`src/rtl/fp_wb_collector_if.sv`:
```
// Writeback collector bus: per-unit result inputs, pipeline enables and
// the shared registered writeback port.
interface fp_wb_collector_if #(
    parameter int unsigned NUM_UNITS = 4
);
    logic [NUM_UNITS-1:0]       unit_valid_i;
    logic [NUM_UNITS-1:0][31:0] unit_result_i;
    logic [NUM_UNITS-1:0][4:0]  unit_rd_i;
    logic [NUM_UNITS-1:0]       unit_fp_we_i;
    logic [NUM_UNITS-1:0]       unit_int_we_i;
    logic [NUM_UNITS-1:0]       unit_en_o;
    logic                       flush_i;
    logic                       wb_ready_i;
    logic                       wb_valid_o;
    logic [31:0]                wb_data_o;
    logic [4:0]                 wb_rd_o;
    logic                       wb_fp_we_o;
    logic                       wb_int_we_o;
    logic [2:0]                 wb_unit_o;
    logic                       busy_o;

    // Collector side
    modport slave (
        input  unit_valid_i, unit_result_i, unit_rd_i, unit_fp_we_i, unit_int_we_i,
        input  flush_i, wb_ready_i,
        output unit_en_o, wb_valid_o, wb_data_o, wb_rd_o, wb_fp_we_o, wb_int_we_o,
        output wb_unit_o, busy_o
    );

    // FP units / register-file side
    modport master (
        output unit_valid_i, unit_result_i, unit_rd_i, unit_fp_we_i, unit_int_we_i,
        output flush_i, wb_ready_i,
        input  unit_en_o, wb_valid_o, wb_data_o, wb_rd_o, wb_fp_we_o, wb_int_we_o,
        input  wb_unit_o, busy_o
    );
endinterface

```
`src/rtl/fp_wb_collector.sv`:
```
// FP writeback collector: per-unit result FIFOs, round-robin arbitration
// into one registered writeback port, per-unit freeze enables and flush.
// Optional feature macro: FP_WB_BYPASS_EN (empty FIFO with a captured input
// may go straight to the output register in the capture cycle).
module fp_wb_collector #(
    parameter int unsigned NUM_UNITS = 4,
    parameter int unsigned DEPTH     = 2
) (
    input  logic              clk,
    input  logic              rst,
    fp_wb_collector_if.slave  bus
);
    localparam int unsigned PW = $clog2(DEPTH);
    localparam int unsigned CW = PW + 1;
    localparam int unsigned UW = $clog2(NUM_UNITS);
    localparam int unsigned EW = 39;

    // FIFO storage and bookkeeping
    logic [EW-1:0]        r_mem  [NUM_UNITS][DEPTH];
    logic [PW-1:0]        r_wptr [NUM_UNITS];
    logic [PW-1:0]        r_rptr [NUM_UNITS];
    logic [CW-1:0]        r_cnt  [NUM_UNITS];
    logic [NUM_UNITS-1:0] r_en;
    logic [UW-1:0]        r_rr;

    // Output register
    logic                 r_valid;
    logic [31:0]          r_data;
    logic [4:0]           r_rd;
    logic                 r_fp_we;
    logic                 r_int_we;
    logic [2:0]           r_unit;
    logic                 r_busy;

    logic [EW-1:0]        w_in     [NUM_UNITS];
    logic [CW-1:0]        w_cnt_nx [NUM_UNITS];
    logic [NUM_UNITS-1:0] w_cap;
    logic [NUM_UNITS-1:0] w_req;
    logic [NUM_UNITS-1:0] w_push;
    logic [NUM_UNITS-1:0] w_pop;
    logic                 w_load;
    logic                 w_any;
    logic                 w_byp;
    logic [UW-1:0]        w_gnt;
    logic [EW-1:0]        w_sel;
    logic                 w_valid_nx;
    logic                 w_busy_nx;
    int unsigned          w_idx;

    // Capture qualification, round-robin grant, push/pop decode, next counts
    always_comb begin
        w_load     = !r_valid | bus.wb_ready_i;
        w_any      = 1'b0;
        w_gnt      = '0;
        w_idx      = 0;
        w_byp      = 1'b0;
        w_busy_nx  = 1'b0;
        for (int i = 0; i < NUM_UNITS; i++) begin
            w_in[i]  = {bus.unit_result_i[i], bus.unit_rd_i[i],
                        bus.unit_fp_we_i[i], bus.unit_int_we_i[i]};
            w_cap[i] = bus.unit_valid_i[i] & r_en[i];
`ifdef FP_WB_BYPASS_EN
            w_req[i] = (r_cnt[i] != '0) | w_cap[i];
`else
            w_req[i] = (r_cnt[i] != '0);
`endif
        end
        for (int unsigned k = 0; k < NUM_UNITS; k++) begin
            w_idx = (32'(r_rr) + k) % NUM_UNITS;
            if (!w_any && w_req[UW'(w_idx)]) begin
                w_any = 1'b1;
                w_gnt = UW'(w_idx);
            end
        end
`ifdef FP_WB_BYPASS_EN
        // Granted unit with an empty FIFO can only be a bypass request
        w_byp = w_load & w_any & (r_cnt[w_gnt] == '0);
`endif
        for (int i = 0; i < NUM_UNITS; i++) begin
            w_pop[i]    = w_load & w_any & (w_gnt == UW'(i)) & (r_cnt[i] != '0);
            w_push[i]   = w_cap[i] & !(w_byp & (w_gnt == UW'(i)));
            w_cnt_nx[i] = r_cnt[i] + CW'(w_push[i]) - CW'(w_pop[i]);
        end
        w_sel      = w_byp ? w_in[w_gnt] : r_mem[w_gnt][r_rptr[w_gnt]];
        w_valid_nx = w_load ? w_any : r_valid;
        w_busy_nx  = w_valid_nx;
        for (int i = 0; i < NUM_UNITS; i++) begin
            if (w_cnt_nx[i] != '0) begin
                w_busy_nx = 1'b1;
            end
        end
    end

    // FIFO data array write (flush discards the same-cycle capture)
    always_ff @(posedge clk) begin
        for (int i = 0; i < NUM_UNITS; i++) begin
            if (w_push[i] && !bus.flush_i) begin
                r_mem[i][r_wptr[i]] <= w_in[i];
            end
        end
    end

    // FIFO pointers/counts, enables, arbitration pointer and output register
    always_ff @(posedge clk or posedge rst) begin
        if (rst) begin
            for (int i = 0; i < NUM_UNITS; i++) begin
                r_wptr[i] <= '0;
                r_rptr[i] <= '0;
                r_cnt[i]  <= '0;
            end
            r_en     <= '1;
            r_rr     <= '0;
            r_valid  <= 1'b0;
            r_data   <= '0;
            r_rd     <= '0;
            r_fp_we  <= 1'b0;
            r_int_we <= 1'b0;
            r_unit   <= '0;
            r_busy   <= 1'b0;
        end else if (bus.flush_i) begin
            for (int i = 0; i < NUM_UNITS; i++) begin
                r_wptr[i] <= '0;
                r_rptr[i] <= '0;
                r_cnt[i]  <= '0;
            end
            r_en     <= '1;
            r_valid  <= 1'b0;
            r_fp_we  <= 1'b0;
            r_int_we <= 1'b0;
            r_busy   <= 1'b0;
        end else begin
            for (int i = 0; i < NUM_UNITS; i++) begin
                if (w_push[i]) begin
                    r_wptr[i] <= r_wptr[i] + PW'(1);
                end
                if (w_pop[i]) begin
                    r_rptr[i] <= r_rptr[i] + PW'(1);
                end
                r_cnt[i] <= w_cnt_nx[i];
                r_en[i]  <= (w_cnt_nx[i] != CW'(DEPTH));
            end
            r_busy <= w_busy_nx;
            if (w_load) begin
                if (w_any) begin
                    r_valid  <= 1'b1;
                    r_data   <= w_sel[38:7];
                    r_rd     <= w_sel[6:2];
                    r_fp_we  <= w_sel[1];
                    r_int_we <= w_sel[0];
                    r_unit   <= 3'(w_gnt);
                    r_rr     <= (w_gnt == UW'(NUM_UNITS - 1)) ? '0 : w_gnt + UW'(1);
                end else begin
                    r_valid  <= 1'b0;
                    r_fp_we  <= 1'b0;
                    r_int_we <= 1'b0;
                end
            end
        end
    end

    assign bus.unit_en_o   = r_en;
    assign bus.wb_valid_o  = r_valid;
    assign bus.wb_data_o   = r_data;
    assign bus.wb_rd_o     = r_rd;
    assign bus.wb_fp_we_o  = r_fp_we;
    assign bus.wb_int_we_o = r_int_we;
    assign bus.wb_unit_o   = r_unit;
    assign bus.busy_o      = r_busy;

endmodule

```
`src/flat_wrapper.sv`:
```
// flat-port wrapper written by rule: the top's interface ports become plain ports
module fp_wb_collector_flat 
#(
    parameter int unsigned NUM_UNITS = 4,
    parameter int unsigned DEPTH     = 2
)
  (clk, rst, bus_unit_valid_i, bus_unit_result_i, bus_unit_rd_i, bus_unit_fp_we_i, bus_unit_int_we_i, bus_flush_i, bus_wb_ready_i, bus_unit_en_o, bus_wb_valid_o, bus_wb_data_o, bus_wb_rd_o, bus_wb_fp_we_o, bus_wb_int_we_o, bus_wb_unit_o, bus_busy_o);
  fp_wb_collector_if #(.NUM_UNITS(NUM_UNITS)) bus_i ();
  input  logic clk;
  input  logic rst;
  input wire logic [$bits(bus_i.unit_valid_i)-1:0] bus_unit_valid_i;
  input wire logic [$bits(bus_i.unit_result_i)-1:0] bus_unit_result_i;
  input wire logic [$bits(bus_i.unit_rd_i)-1:0] bus_unit_rd_i;
  input wire logic [$bits(bus_i.unit_fp_we_i)-1:0] bus_unit_fp_we_i;
  input wire logic [$bits(bus_i.unit_int_we_i)-1:0] bus_unit_int_we_i;
  input wire logic [$bits(bus_i.flush_i)-1:0] bus_flush_i;
  input wire logic [$bits(bus_i.wb_ready_i)-1:0] bus_wb_ready_i;
  output wire logic [$bits(bus_i.unit_en_o)-1:0] bus_unit_en_o;
  output wire logic [$bits(bus_i.wb_valid_o)-1:0] bus_wb_valid_o;
  output wire logic [$bits(bus_i.wb_data_o)-1:0] bus_wb_data_o;
  output wire logic [$bits(bus_i.wb_rd_o)-1:0] bus_wb_rd_o;
  output wire logic [$bits(bus_i.wb_fp_we_o)-1:0] bus_wb_fp_we_o;
  output wire logic [$bits(bus_i.wb_int_we_o)-1:0] bus_wb_int_we_o;
  output wire logic [$bits(bus_i.wb_unit_o)-1:0] bus_wb_unit_o;
  output wire logic [$bits(bus_i.busy_o)-1:0] bus_busy_o;
  assign bus_i.unit_valid_i = bus_unit_valid_i;
  assign bus_i.unit_result_i = bus_unit_result_i;
  assign bus_i.unit_rd_i = bus_unit_rd_i;
  assign bus_i.unit_fp_we_i = bus_unit_fp_we_i;
  assign bus_i.unit_int_we_i = bus_unit_int_we_i;
  assign bus_i.flush_i = bus_flush_i;
  assign bus_i.wb_ready_i = bus_wb_ready_i;
  assign bus_unit_en_o = bus_i.unit_en_o;
  assign bus_wb_valid_o = bus_i.wb_valid_o;
  assign bus_wb_data_o = bus_i.wb_data_o;
  assign bus_wb_rd_o = bus_i.wb_rd_o;
  assign bus_wb_fp_we_o = bus_i.wb_fp_we_o;
  assign bus_wb_int_we_o = bus_i.wb_int_we_o;
  assign bus_wb_unit_o = bus_i.wb_unit_o;
  assign bus_busy_o = bus_i.busy_o;
  fp_wb_collector #(.NUM_UNITS(NUM_UNITS), .DEPTH(DEPTH)) u_core (.clk(clk), .rst(rst), .bus(bus_i));
endmodule
```
`config.mk`:
```
export PLATFORM = asap7
export DESIGN_NAME = fp_wb_collector_flat
export DESIGN_NICKNAME = d
export VERILOG_FILES = /design/src/rtl/fp_wb_collector_if.sv /design/src/rtl/fp_wb_collector.sv /design/src/flat_wrapper.sv
export SDC_FILE = /design/constraint.sdc
export NUM_CORES = 1
export LEC_CHECK = 0
export BUFFER_PORTS_ARGS = -buffer_cell BUFx2_ASAP7_75t_R
export CORE_ASPECT_RATIO = 0.6
export CORE_MARGIN = 1
export CORE_UTILIZATION = 50
export CORNER = BC
export CTS_BUF_LIST = BUFx16f_ASAP7_75t_R
export CTS_CLUSTER_SIZE = 10
export DETAILED_ROUTE_END_ITERATION = 6
export GPL_ROUTABILITY_DRIVEN = 1
export HOLD_SLACK_MARGIN = 3.0
export PLACE_DENSITY = 0.72
export SYNTH_ARGS = -nofsm -noshare
export SYNTH_HDL_FRONTEND = slang
export SYNTH_SLANG_ARGS = --single-unit
```
`constraint.sdc`:
```
# times in ps, capacitances in fF
create_clock -name clk -period 250 [get_ports clk]
set_input_delay 25 -clock clk [delete_from_list [all_inputs] [get_ports clk]]
set_output_delay 25 -clock clk [all_outputs]
set_load 2 [all_outputs]
```
**Yosys cells after proc, flatten, opt, wreduce, memory -nomap -nowiden**

Memory sizes are Yosys's and may differ from the RTL's.
Cells that the tools add are included.

- Logic and storage cells: 185
- Bits in writable memories: 312
- Output and inout port bits: 48
- Register bits: 65
- Input bits: 164
- Memories kept: 1

Memories:

| memory | words | width | rd ports | clocked after memory_dff | write ports | RTL line | source |
|---|---|---|---|---|---|---|---|
| u_core.r_mem | 4 | 78 | 1 | 0 | 4 | fp_wb_collector.sv:19 | `logic [EW-1:0] r_mem [NUM_UNITS][DEPTH];` |

- Eq/ne operators: 7
- Magnitude comparators: 14
- Reduce and logical (&&, ||, !) cells: 35
- Multiplexer cells: 66
- $add $sub $neg: 20
- Bitwise logic cells: 21

Operators by type and width:

| kind | number |
|---|---|
| 2-to-1 mux 78 bit | 4 |
| 2-to-1 mux 39 bit | 7 |
| demux 39 bit (select 1 bit) | 4 |
| 2-to-1 mux 1 bit | 37 |
| nonzero test 2 bit | 17 |
| bitwise AND 1 bit | 13 |
| less-than comparator 2 x 3 -> 1 bit, second input constant | 4 |
| 2-to-1 mux 4 bit | 3 |
| logical AND 1 bit | 11 |
| binary-select mux 1 bit (select 2 bit) | 5 |
| greater-or-equal comparator 2 bit, second input constant | 5 |
| 2-to-1 mux 2 bit | 5 |
| NOT 1 -> 2 bit | 5 |
| adder 1 bit, second input constant | 8 |
| adder 2 x 1 -> 2 bit | 4 |
| less-than comparator 2 x 1 -> 1 bit, second input constant | 4 |
| 2-to-1 mux 8 bit | 1 |
| != test 2 bit, second input constant | 4 |
| subtractor 2 x 1 -> 2 bit | 4 |
| zero test 1 bit | 5 |
| adder 2 x 1 -> 2 bit, second input constant | 2 |
| adder 2 bit, second input constant | 2 |
| equality test 2 bit, second input constant | 2 |
| greater-or-equal comparator 3 bit, second input constant | 1 |
| other kinds (6) | 6 |

**Logic depth before layout (Yosys ltp)**

Gate-level depths: netlist of the first run.

- Word-level depth: 24
- Gate-level depth with buffers: 10
- Gate-level depth less buffers: 6

**Least setup slack after synthesis of the first run**

No wires, ideal clock.

- Kind: register -> register
- Start point: register u_core.r_cnt[7] (netlist name)
- End point: register u_core.r_data[10] (netlist: u_core.bus.wb_data_o[10])
- Path slack: -33.2 ps
- Clock period less this slack: 283.2 ps
- Buffers on the path: 2
- Arrival time: 268.4 ps
- Cell stages (with the launch flop): 9
- Cells stage by stage: DFFASRHQNx1 -> NAND2x1 -> AOI221x1 -> OAI21x1 -> AO211x2 -> BUFx2 -> BUFx3 -> AO211x2 -> AO31x2

- Longest elaborated chain between the ends: 21
- Elaborated cells on any way between the ends: 33
- Classes of those cells: mux: 22; bitwise: 2; reduce/logical: 8; memory: 1

RTL lines:

| item | RTL line | source |
|---|---|---|
| start: declaration | fp_wb_collector.sv:22 | `logic [CW-1:0] r_cnt [NUM_UNITS];` |
| start signal: indexed assignment | fp_wb_collector.sv:139 | `r_cnt[i] <= w_cnt_nx[i];` |
| nonzero test 2 bit (*) | fp_wb_collector.sv:65 | `w_req[i] = (r_cnt[i] != '0);` |
| binary-select mux 1 bit (select 2 bit) | fp_wb_collector.sv:70 | `if (!w_any && w_req[UW'(w_idx)]) begin` |
| 2-to-1 mux 1 bit (implied by the code) | fp_wb_collector.sv:70 |  |
| 2-to-1 mux 1 bit | fp_wb_collector.sv:70 |  |
| zero test 1 bit | fp_wb_collector.sv:70 |  |
| logical AND 1 bit | fp_wb_collector.sv:70 |  |
| 2-to-1 mux 1 bit | fp_wb_collector.sv:70 |  |
| zero test 1 bit | fp_wb_collector.sv:70 |  |
| [2 not listed] | -- |  |
| zero test 1 bit | fp_wb_collector.sv:70 |  |
| logical AND 1 bit | fp_wb_collector.sv:70 |  |
| 2-to-1 mux 2 bit | fp_wb_collector.sv:70 |  |
| NOT 2 -> 3 bit | -- |  |
| binary-select mux 1 bit (select 2 bit) | fp_wb_collector.sv:84 | `w_sel = w_byp ? w_in[w_gnt] : r_mem[w_gnt][r_rptr[w_gnt]];` |
| 2-to-1 mux 1 bit (implied by the code) (2 in series) | fp_wb_collector.sv:84 |  |
| NOT 1 -> 2 bit (implied by the code) | fp_wb_collector.sv:84 |  |
| 2-to-1 mux 39 bit (implied by the code) (3 in series) | fp_wb_collector.sv:84 |  |
| end signal: assignment | fp_wb_collector.sv:146 | `r_data <= w_sel[38:7];` |
| end: declaration | fp_wb_collector.sv:28 | `logic [31:0] r_data;` |

Mark *: on every way between the ends. The rest lies on a longest branch, timed or not. The select of a mux whose other input is x is not followed.
A chain may end at the register's enable or synchronous reset.

**Worst setup path after layout of the first run**

- Start point: register u_core.r_cnt[5] (netlist name)
- End point: register u_core.r_int_we (netlist: u_core.bus.wb_int_we_o)

- Longest elaborated chain between the ends: 24
- Elaborated cells on any way between the ends: 35
- Classes of those cells: mux: 25; bitwise: 2; reduce/logical: 7; memory: 1

RTL lines:

| item | RTL line | source |
|---|---|---|
| nonzero test 2 bit (*) | fp_wb_collector.sv:65 |  |
| binary-select mux 1 bit (select 2 bit) | fp_wb_collector.sv:70 |  |
| 2-to-1 mux 1 bit (implied by the code) | fp_wb_collector.sv:70 |  |
| 2-to-1 mux 1 bit | fp_wb_collector.sv:70 |  |
| zero test 1 bit | fp_wb_collector.sv:70 |  |
| logical AND 1 bit | fp_wb_collector.sv:70 |  |
| 2-to-1 mux 1 bit | fp_wb_collector.sv:70 |  |
| zero test 1 bit | fp_wb_collector.sv:70 |  |
| [5 not listed] | -- |  |
| NOT 2 -> 3 bit | -- |  |
| binary-select mux 1 bit (select 2 bit) | fp_wb_collector.sv:84 |  |
| 2-to-1 mux 1 bit (implied by the code) (2 in series) | fp_wb_collector.sv:84 |  |
| NOT 1 -> 2 bit (implied by the code) | fp_wb_collector.sv:84 |  |
| 2-to-1 mux 39 bit (implied by the code) (3 in series) | fp_wb_collector.sv:84 |  |
| 2-to-1 mux 1 bit (*) | fp_wb_collector.sv:144 | `if (w_any) begin` |
| 2-to-1 mux 1 bit (*) | fp_wb_collector.sv:143 | `if (w_load) begin` |
| 2-to-1 mux 1 bit (*) | fp_wb_collector.sv:120 | `end else if (bus.flush_i) begin` |
| end signal: assignment | fp_wb_collector.sv:149 | `r_int_we <= w_sel[0];` |
| end: declaration | fp_wb_collector.sv:31 | `logic r_int_we;` |

Marked as above.

==> flow_summary.ini, run 1 <==
[sta]
worst_slew_pin_slew_ps = 124
skew_ps = 8.77
rsz0062_at_grt = true
max_freq_mhz = 3730
period_minus_slack_ps = 268
holdWs_ps = 4.19
fin_crit_sh_pct = 107
final_hold_viol_count = 0
setup_viol = 46
worst_slack_ps = -18.3
maxSlewHeadroom_pct = 61.4
drv_slew = 0

[run]
drv_cap = 0

[routing]
wl_um = 7210
detail_route.vias_per_cell = 7.63
drt-pass1-iter-count = 4
wl_m4_um = 864
num_vias = 22000
antenna_left = 0
wl_m2_um = 2630
avgRoutedWirePerCell_um = 2.50
route.m3.wl_um = 3460
drc = 0
drt_iter0_drc = 473

[cts]
numClockSinks = 377
cts_made_buffers = 43
clk_pin_slew_ps = 9
cts_tree = built
worst_skew_pair.late_latency_ps = 64
cts-root-buf = BUFx16f
h-tree-depth = 2
clock_path_buffers = 3

[critical_path]
slowest_delay_ps = 52
cp-startpoint = u_core.r_cnt[5]$_DFF_PP0_
start_kind = flop
cp_data_required_time_ps = 297
arrival_ps = 315
rrSetupSlack_ps = -18
critPathCaptureType = flop
crit_cells = 8
crit_chain = AND2x2 > AOI221x1 > BUFx3 > OA211x2 > AO211x2 > BUFx10 > AO221x1 > AO32x1
rr_startpoint = u_core.r_cnt[5]$_DFF_PP0_
path_max_fanout = 20
path_buf_inv = 2
crit_family = compound AO/OA/AOI/OAI gates
reg2reg_to = u_core.bus.wb_int_we_o$_DFFE_PP0P_
cpMaxStageDelayCell = DFFASRHQNx1
r2r_cells = 8
crit_end = u_core.bus.wb_int_we_o$_DFFE_PP0P_
critical_path_class = flop to flop

[floorplanning]
die_area_sq_um = 646
core_area_sq_um = 536
io_pins = 212
fp.dieH_um = 20.1
fp-row-count = 66
die_w_um = 32.2
start_util_pct = 50.9

[logic_synthesis]
synth_cell_type_count = 30
netlist_area_sq_um = 273
yosysSeqAreaShare_pct = 42.4
yosysWarnings = 1
yosys_register_bits = 377
netlist_instances = 1854
synth_area_per_cell_sq_um = 0.147

[global_route]
track_usage_pct = 13.0
grt_pass1_vias = 20200
grt_max_degree = 53
grt_pass1_wl_um = 10800
grt_overflow = 0

[min_path]
holdPathStages = 4
hold_path.class = input pin to flop

[placed_design]
portBuffers = 210
hpwl_um = 4740
place_congestion = 0.586

[cells_and_area]
final_cell_mix = BUFx2 (753), AO21x1 (314), NOR2x1 (312), DFFHQNx1 (312), OA211x2 (161)
area.growth.synth_to_final_pct = 31.3
layout-drive-gt1-share_pct = 48.1
fillers = 2416
nets = 2856
antenna_cells = 0
final_common_cell = BUFx2

[run_status]
violations = negative setup slack
status = complete, but fails checks
-- how the worst min path moves through the flow --
stage | slack, ps | to | start
final | 4 | u_core.r_mem[2][62]$_DFFE_PP_ | bus_unit_result_i[80]
after global routing | 3 | u_core.r_mem[3][50]$_DFFE_PP_ | bus_unit_result_i[100]
after floorplan | 29 | u_core.r_mem[0][38]$_DFFE_PP_ | bus_unit_result_i[31]
after detailed placement | 39 | u_core.bus.wb_unit_o[0]$_DFFE_PP0P_ | u_core.bus.wb_unit_o[0]$_DFFE_PP0P_
after CTS | -22 | u_core.r_mem[2][50]$_DFFE_PP_ | bus_unit_result_i[68]
after global placement | 39 | u_core.bus.wb_unit_o[0]$_DFFE_PP0P_ | u_core.bus.wb_unit_o[0]$_DFFE_PP0P_
-- area by class of cell --
type / count / area, sq um / share of cell area [%]
multi-input cells: 1224 / 141 / 39.2
flip-flops and latches: 377 / 116 / 32.3
repair buffers: 919 / 75.8 / 21.2
clock buffers: 44 / 14.1 / 3.94
well taps: 166 / 4.84 / 1.35
tie cells: 66 / 2.89 / 0.806
inverters: 61 / 2.70 / 0.753
clock inverters: 25 / 1.56 / 0.436
-- flip-flops by register name, indices dropped and copies added (netlist names), 2 cells and up --
signal                count
u_core.r_cnt              8
u_core.bus.wb_rd_o        5
u_core.r_rptr             4
u_core.bus.wb_unit_o      2
u_core.r_rr               2
u_core.r_wptr             4
u_core.bus.wb_data_o     32
u_core.bus.unit_en_o      4
u_core.r_mem            312
-- synth_stat cells (all sizes together) --
cell / count / share of area (%)
OR3: 9 / 0.29
AO221: 4 / 0.21
AOI221: 3 / 0.22
XNOR2: 13 / 0.76
OR2: 1 / 0.032
AND2: 58 / 1.9
AND4: 13 / 0.49
DFFHQN: 312 / 33
OR4: 46 / 1.7
OA211: 161 / 6.9
TIELO: 1 / 0.016
BUF: 190 / 5.1
OR5: 3 / 0.13
AOI211: 155 / 9.9
AND3: 7 / 0.22
DFFASRHQN: 65 / 9.0
AO211: 38 / 3.3
AO32: 2 / 0.086
TIEHI: 1 / 0.016
OAI21: 6 / 0.26
AOI21: 4 / 0.17
OA31: 2 / 0.16
AO31: 38 / 3.3
NOR2: 312 / 10
NOR3: 8 / 0.47
AO21: 314 / 10
INV: 61 / 0.98
NAND2: 10 / 0.32
OA21: 17 / 0.64
-- timing repair --
item / 4_1_cts / 5_1_grt
gates resized for setup: 27 / 22
pin swaps: 9 / 18
setup endpoints to repair: 48 / 50
setup buffers: 11 / 8
gates cloned: 4 / 7
endpoints found under the hold margin: 335 / 90
hold buffers: 466 / 76
-- tightest hold or removal path, cell delays in order --
cell,delay [ps]
BUFx2,10
BUFx2,12
BUFx2,13
AO21x1,14
-- cell families (layout without fill, tap and decap cells) --
| family | Yosys count | in the layout | share of synthesized area (%) |
|---|---|---|---|
| buf+inv | 251 | 1049 | 6.12 |
| flops | 377 | 377 | 42.4 |
| simple gates | 467 | 467 | 15.5 |
| xor+xnor | 13 | 13 | 0.764 |
| other cells | 2 | 66 | 0.0321 |
| compound gates | 744 | 744 | 35.1 |
-- metal layers --
metal,up-vias,part of all wire (%),track usage (%)
M7,-,0,0
M6,0,0,0
M5,0,3.5,2.96
M4,262,12,2.86
M3,1675,48,26.2
M2,11800,37,31.2
M1,8248,-,-
-- through the flow --
stage                     util (%)  instance area [sq um]  std cells  setup TNS, ps  setup slack (ps)
after floorplan                  -                    276       1918           -555             -15.9
after global placement        55.6                    298       2242           -298             -18.2
after detailed placement      55.6                    298       2242           -425             -18.8
after CTS                     65.4                    350       2792           -321             -11.1
after global routing          66.8                    358       2882           -857             -24.3
final                         66.8                    358       2882           -553             -18.3
Power of run 1 is left out: the tool's default activity adds up to more than one toggle a clock period on the data nets, which glitch-free logic cannot reach.
==> inputs of run 2 (changes only) <==
==> constraint.sdc (replaced) <==
# times in ps, capacitances in fF
create_clock -name clk -period 250 [get_ports clk]
set_input_delay 50 -clock clk [delete_from_list [all_inputs] [get_ports clk]]
set_output_delay 50 -clock clk [all_outputs]
set_load 2 [all_outputs]
==> flow_summary.ini, run 2 (synthesized netlist as in run 1, its figures left out) <==
[run_status]
status = complete, but fails checks
violations = negative setup slack

[critical_path]
reg2reg_to = u_core.bus.wb_data_o[17]$_DFFE_PP0P_
start_kind = flop
rr_startpoint = u_core.r_cnt[0]$_DFF_PP0_
critPathCaptureType = flop
arrival_ps = 314
path_max_fanout = 7
rrSetupSlack_ps = -21
cp_data_required_time_ps = 293
critical_path_class = flop to flop
r2r_cells = 9

[cts]
h-tree-depth = 2
cts-root-buf = BUFx16f
clk_pin_slew_ps = 9
worst_skew_pair.late_latency_ps = 63
cts_tree = built
cts_made_buffers = 43
clock_path_buffers = 3
numClockSinks = 377

[cells_and_area]
layout-drive-gt1-share_pct = 39.3
antenna_cells = 0
area.growth.synth_to_final_pct = 21.1
fillers = 2549
post-route-util_pct = 61.6
design_area_sq_um = 330
final_cell_mix = BUFx2 (334), AO21x1 (314), NOR2x1 (312), DFFHQNx1 (312), OA211x2 (161)
final_common_cell = BUFx2
regArea_sq_um = 116
multiInputGateArea_sq_um = 141
largest_reg_flops = 312
nets = 2458

[sta]
drv_slew = 0
setup_viol = 48
skew_ps = 8.03
maxSlewHeadroom_pct = 61.9
rsz0062_at_grt = true
max_freq_mhz = 3690
worst_slack_ps = -20.9
period_minus_slack_ps = 271
fin_crit_sh_pct = 108
worst_slew_pin_slew_ps = 122
final_hold_viol_count = 0

[floorplanning]
fp-row-count = 66
start_util_pct = 50.9
io_pins = 212
die_w_um = 32.2
fp.dieH_um = 20.1
core_area_sq_um = 536
die_area_sq_um = 646

[routing]
avgRoutedWirePerCell_um = 2.80
antenna_left = 0
drt-pass1-iter-count = 5
num_vias = 20400
drt_iter0_drc = 564
drc = 0
wl_um = 6970
detail_route.vias_per_cell = 8.20

[placed_design]
place_congestion = 0.579
portBuffers = 210
placedInstanceArea_sq_um = 298
hpwl_um = 4850

[global_route]
grt_max_degree = 46
grt_pass1_wl_um = 10200
grt_overflow = 0
track_usage_pct = 12.4
grt_pass1_vias = 18300

[min_path]
hold_path.class = input pin to flop
min_from = bus_unit_result_i[45]
hold_path_end = u_core.r_mem[1][59]$_DFFE_PP_
holdPathStages = 2

[run]
drv_cap = 0
[run 2: worst max path at each step]
| stage | endpoint | slack [ps] | startpoint | cells past startpoint |
|---|---|---|---|---|
| floorplan | u_core.bus.wb_data_o[10]$_DFFE_PP0P_ | -16 | u_core.r_cnt[6]$_DFF_PP0_ | 8 |
| detailed placement | u_core.bus.wb_int_we_o$_DFFE_PP0P_ | -13 | u_core.r_cnt[6]$_DFF_PP0_ | 8 |
| global placement | u_core.bus.wb_int_we_o$_DFFE_PP0P_ | -11 | u_core.r_cnt[6]$_DFF_PP0_ | 8 |
| finish | u_core.bus.wb_data_o[17]$_DFFE_PP0P_ | -21 | u_core.r_cnt[0]$_DFF_PP0_ | 9 |
| global route | u_core.bus.wb_data_o[13]$_DFFE_PP0P_ | -24 | u_core.r_cnt[0]$_DFF_PP0_ | 11 |
| CTS | u_core.bus.wb_data_o[4]$_DFFE_PP0P_ | -6 | u_core.r_cnt[1]$_DFF_PP0_ | 9 |
[run 2: critical path: stages, from the launching register on]
cell         delay [ps]
DFFASRHQNx1          48
BUFx3                19
AND2x4               14
BUFx3                13
AND4x1               27
OR3x2                22
AO211x2              37
BUFx6f               22
AO211x2              26
AO31x2               15
[run 2: routing by layer]
layer | track usage (%) | wire [um]
M2 | 31.1 | 2700
M3 | 23.9 | 3210
M4 | 2.91 | 821
M5 | 2.59 | 234
M6 | 0 | 2
M7 | 0 | 0
[run 2: what timing repair did]
item,in CTS,in global routing
endpoints found under the hold margin,239,0
pin swaps,14,45
setup endpoints to repair,48,48
gates resized for setup,23,43
hold buffers,124,0
gates cloned,3,10
setup buffers,17,20
[run 2: cell type report]
| type | count | area share (%) |
|---|---|---|
| flip-flops and latches | 377 | 35.0 |
| well taps | 166 | 1.47 |
| clock buffers | 44 | 4.27 |
| tie cells | 66 | 0.874 |
| clock inverters | 27 | 0.499 |
| multi-input cells | 1224 | 42.6 |
| inverters | 61 | 0.816 |
| repair buffers | 521 | 14.4 |
[run 2: per-stage QoR]
step                      TNS (ps)  hold slack (ps)  instances  worst slack, ps
after detailed placement      -266             39.1       2243            -13.3
after global routing          -919             3.18       2486            -24.0
after CTS                    -96.5             3.09       2458            -5.81
final                         -725             6.58       2486            -20.9
after floorplan               -555             37.0       1918            -15.9
after global placement        -132             38.6       2243            -10.9
Power of run 2 is left out for the same reason.
==> inputs of run 3 (changes only) <==
--- a/config.mk
+++ b/config.mk
@@ -8,14 +8,14 @@
 export BUFFER_PORTS_ARGS = -buffer_cell BUFx2_ASAP7_75t_R
 export CORE_ASPECT_RATIO = 0.6
 export CORE_MARGIN = 1
-export CORE_UTILIZATION = 50
+export CORE_UTILIZATION = 45
 export CORNER = BC
 export CTS_BUF_LIST = BUFx16f_ASAP7_75t_R
 export CTS_CLUSTER_SIZE = 10
 export DETAILED_ROUTE_END_ITERATION = 6
 export GPL_ROUTABILITY_DRIVEN = 1
 export HOLD_SLACK_MARGIN = 3.0
-export PLACE_DENSITY = 0.72
+export PLACE_DENSITY = 0.66
 export SYNTH_ARGS = -nofsm -noshare
 export SYNTH_HDL_FRONTEND = slang
 export SYNTH_SLANG_ARGS = --single-unit
==> flow_summary.ini, run 3 (synthesized netlist as in run 1, its figures left out) <==
[run_status]
status = complete, but fails checks
violations = negative setup slack

[routing]
num_vias = 20400
wl_m2_um = 2930
drt-pass1-iter-count = 4
antenna_left = 0
avgRoutedWirePerCell_um = 2.86
route.m3.wl_um = 3170
detail_route.vias_per_cell = 8.14
drt_iter0_drc = 539
drc = 0
wl_m4_um = 861
wl_um = 7180
highest_layer = M5

[critical_path]
cpMaxStageDelayCell = DFFASRHQNx1
r2r_cells = 8
critical_path_class = flop to flop
reg2reg_to = u_core.bus.wb_data_o[7]$_DFFE_PP0P_
cp_data_required_time_ps = 294
cp-startpoint = u_core.r_rr[0]$_DFFE_PP0P_
slowest_delay_ps = 57
crit_chain = AND2x2 > AO221x1 > OR3x2 > BUFx6f > BUFx12f > AOI211x1 > AO211x2 > AO31x2
rr_startpoint = u_core.r_rr[0]$_DFFE_PP0P_
path_buf_inv = 2
critPathCaptureType = flop
start_kind = flop
arrival_ps = 305
rrSetupSlack_ps = -11
crit_cells = 8
path_max_fanout = 16
crit_family = compound AO/OA/AOI/OAI gates

[floorplanning]
core_area_sq_um = 600
io_pins = 212
die_w_um = 33.8
die_area_sq_um = 712
start_util_pct = 45.4
fp-row-count = 70
fp.dieH_um = 21.1

[cells_and_area]
fillers = 2850
final_cell_mix = BUFx2 (359), AO21x1 (314), NOR2x1 (312), DFFHQNx1 (312), OA211x2 (161)
layout-drive-gt1-share_pct = 39.6
final_common_cell = BUFx2
antenna_cells = 0
layoutNonFillerInstCount = 2506
nets = 2472
area.growth.synth_to_final_pct = 21.0
largest_reg_flops = 312
post-route-util_pct = 55.0

[sta]
holdWs_ps = 7.26
setup_viol = 37
period_minus_slack_ps = 261
worst_slew_pin_slew_ps = 102
skew_ps = 8.12
maxSlewHeadroom_pct = 68.2
rsz0062_at_grt = true
worst_slack_ps = -11.5
drv_slew = 0
fin_crit_sh_pct = 105
final_hold_viol_count = 0
max_freq_mhz = 3820

[placed_design]
portBuffers = 210
placed_cells = 2267
hpwl_um = 5090
place_congestion = 0.584

[cts]
cts_made_buffers = 43
numClockSinks = 377
cts-root-buf = BUFx16f
worst_skew_pair.late_latency_ps = 65
clock_path_buffers = 3
cts_tree = built
clk_pin_slew_ps = 9
h-tree-depth = 2

[min_path]
min_from = bus_unit_fp_we_i[2]
hold_path.class = input pin to flop
hold_path_end = u_core.r_mem[2][40]$_DFFE_PP_
holdPathStages = 2

[global_route]
grt_pass1_vias = 18500
grt_pass1_wl_um = 10700
grt_max_degree = 39
track_usage_pct = 12.0
grt_overflow = 0

[run]
drv_cap = 0
-- run 3: cell types whose count changed in the layout (fill, tap and decap cells not counted), moves of 2 or more --
cell,previous run,this run
BUFx6f,68,57
BUFx12f,12,15
BUFx4,2,0
INVx1,83,80
BUFx4f,8,5
BUFx3,95,98
BUFx2,334,359
BUFx24,2,0
-- run 3: worst max-delay path by stage --
stage / to
finish: u_core.bus.wb_data_o[7]$_DFFE_PP0P_
global route: u_core.bus.wb_data_o[15]$_DFFE_PP0P_
CTS: u_core.bus.wb_data_o[14]$_DFFE_PP0P_
detailed placement: u_core.bus.wb_data_o[26]$_DFFE_PP0P_
global placement: u_core.bus.wb_data_o[7]$_DFFE_PP0P_
floorplan: u_core.bus.wb_data_o[10]$_DFFE_PP0P_
-- run 3: stage by stage --
step                cell area, sq um  worst slack (ps)  setup TNS, ps
finish                           330             -11.5           -257
global route                     330             -15.4           -466
CTS                              329             -3.05          -24.7
detailed placement               299             -10.8           -293
global placement                 299             -4.43           -101
floorplan                        276             -15.9           -555
-- run 3: layout make-up --
| class | instances | area, sq um | share of cell area [%] |
|---|---|---|---|
| Clock inverter | 22 | 0.977 | 0.296 |
| Tap cell | 176 | 5.13 | 1.55 |
| Inverter | 61 | 2.70 | 0.817 |
| Multi-Input combinational cell | 1224 | 141 | 42.6 |
| Tie cell | 66 | 2.89 | 0.874 |
| Timing Repair Buffer | 535 | 47.7 | 14.4 |
| Sequential cell | 377 | 116 | 35.0 |
| Clock buffer | 45 | 14.4 | 4.37 |
-- run 3: routing by layer --
metal | up-vias | global-route usage (%)
M3 | 1435 | 22.4
M2 | 11300 | 30.2
M7 | - | 0
M1 | 7478 | -
M5 | 0 | 2.34
M4 | 227 | 3.56
M6 | 0 | 0
-- run 3: timing repair --
item	in CTS	in global routing
setup endpoints to repair	43	46
pin swaps	17	35
gates cloned	6	0
setup buffers	13	7
hold endpoints to repair	293	0
resized for setup	40	20
hold buffers	147	0
Power of run 3 is left out for the same reason.
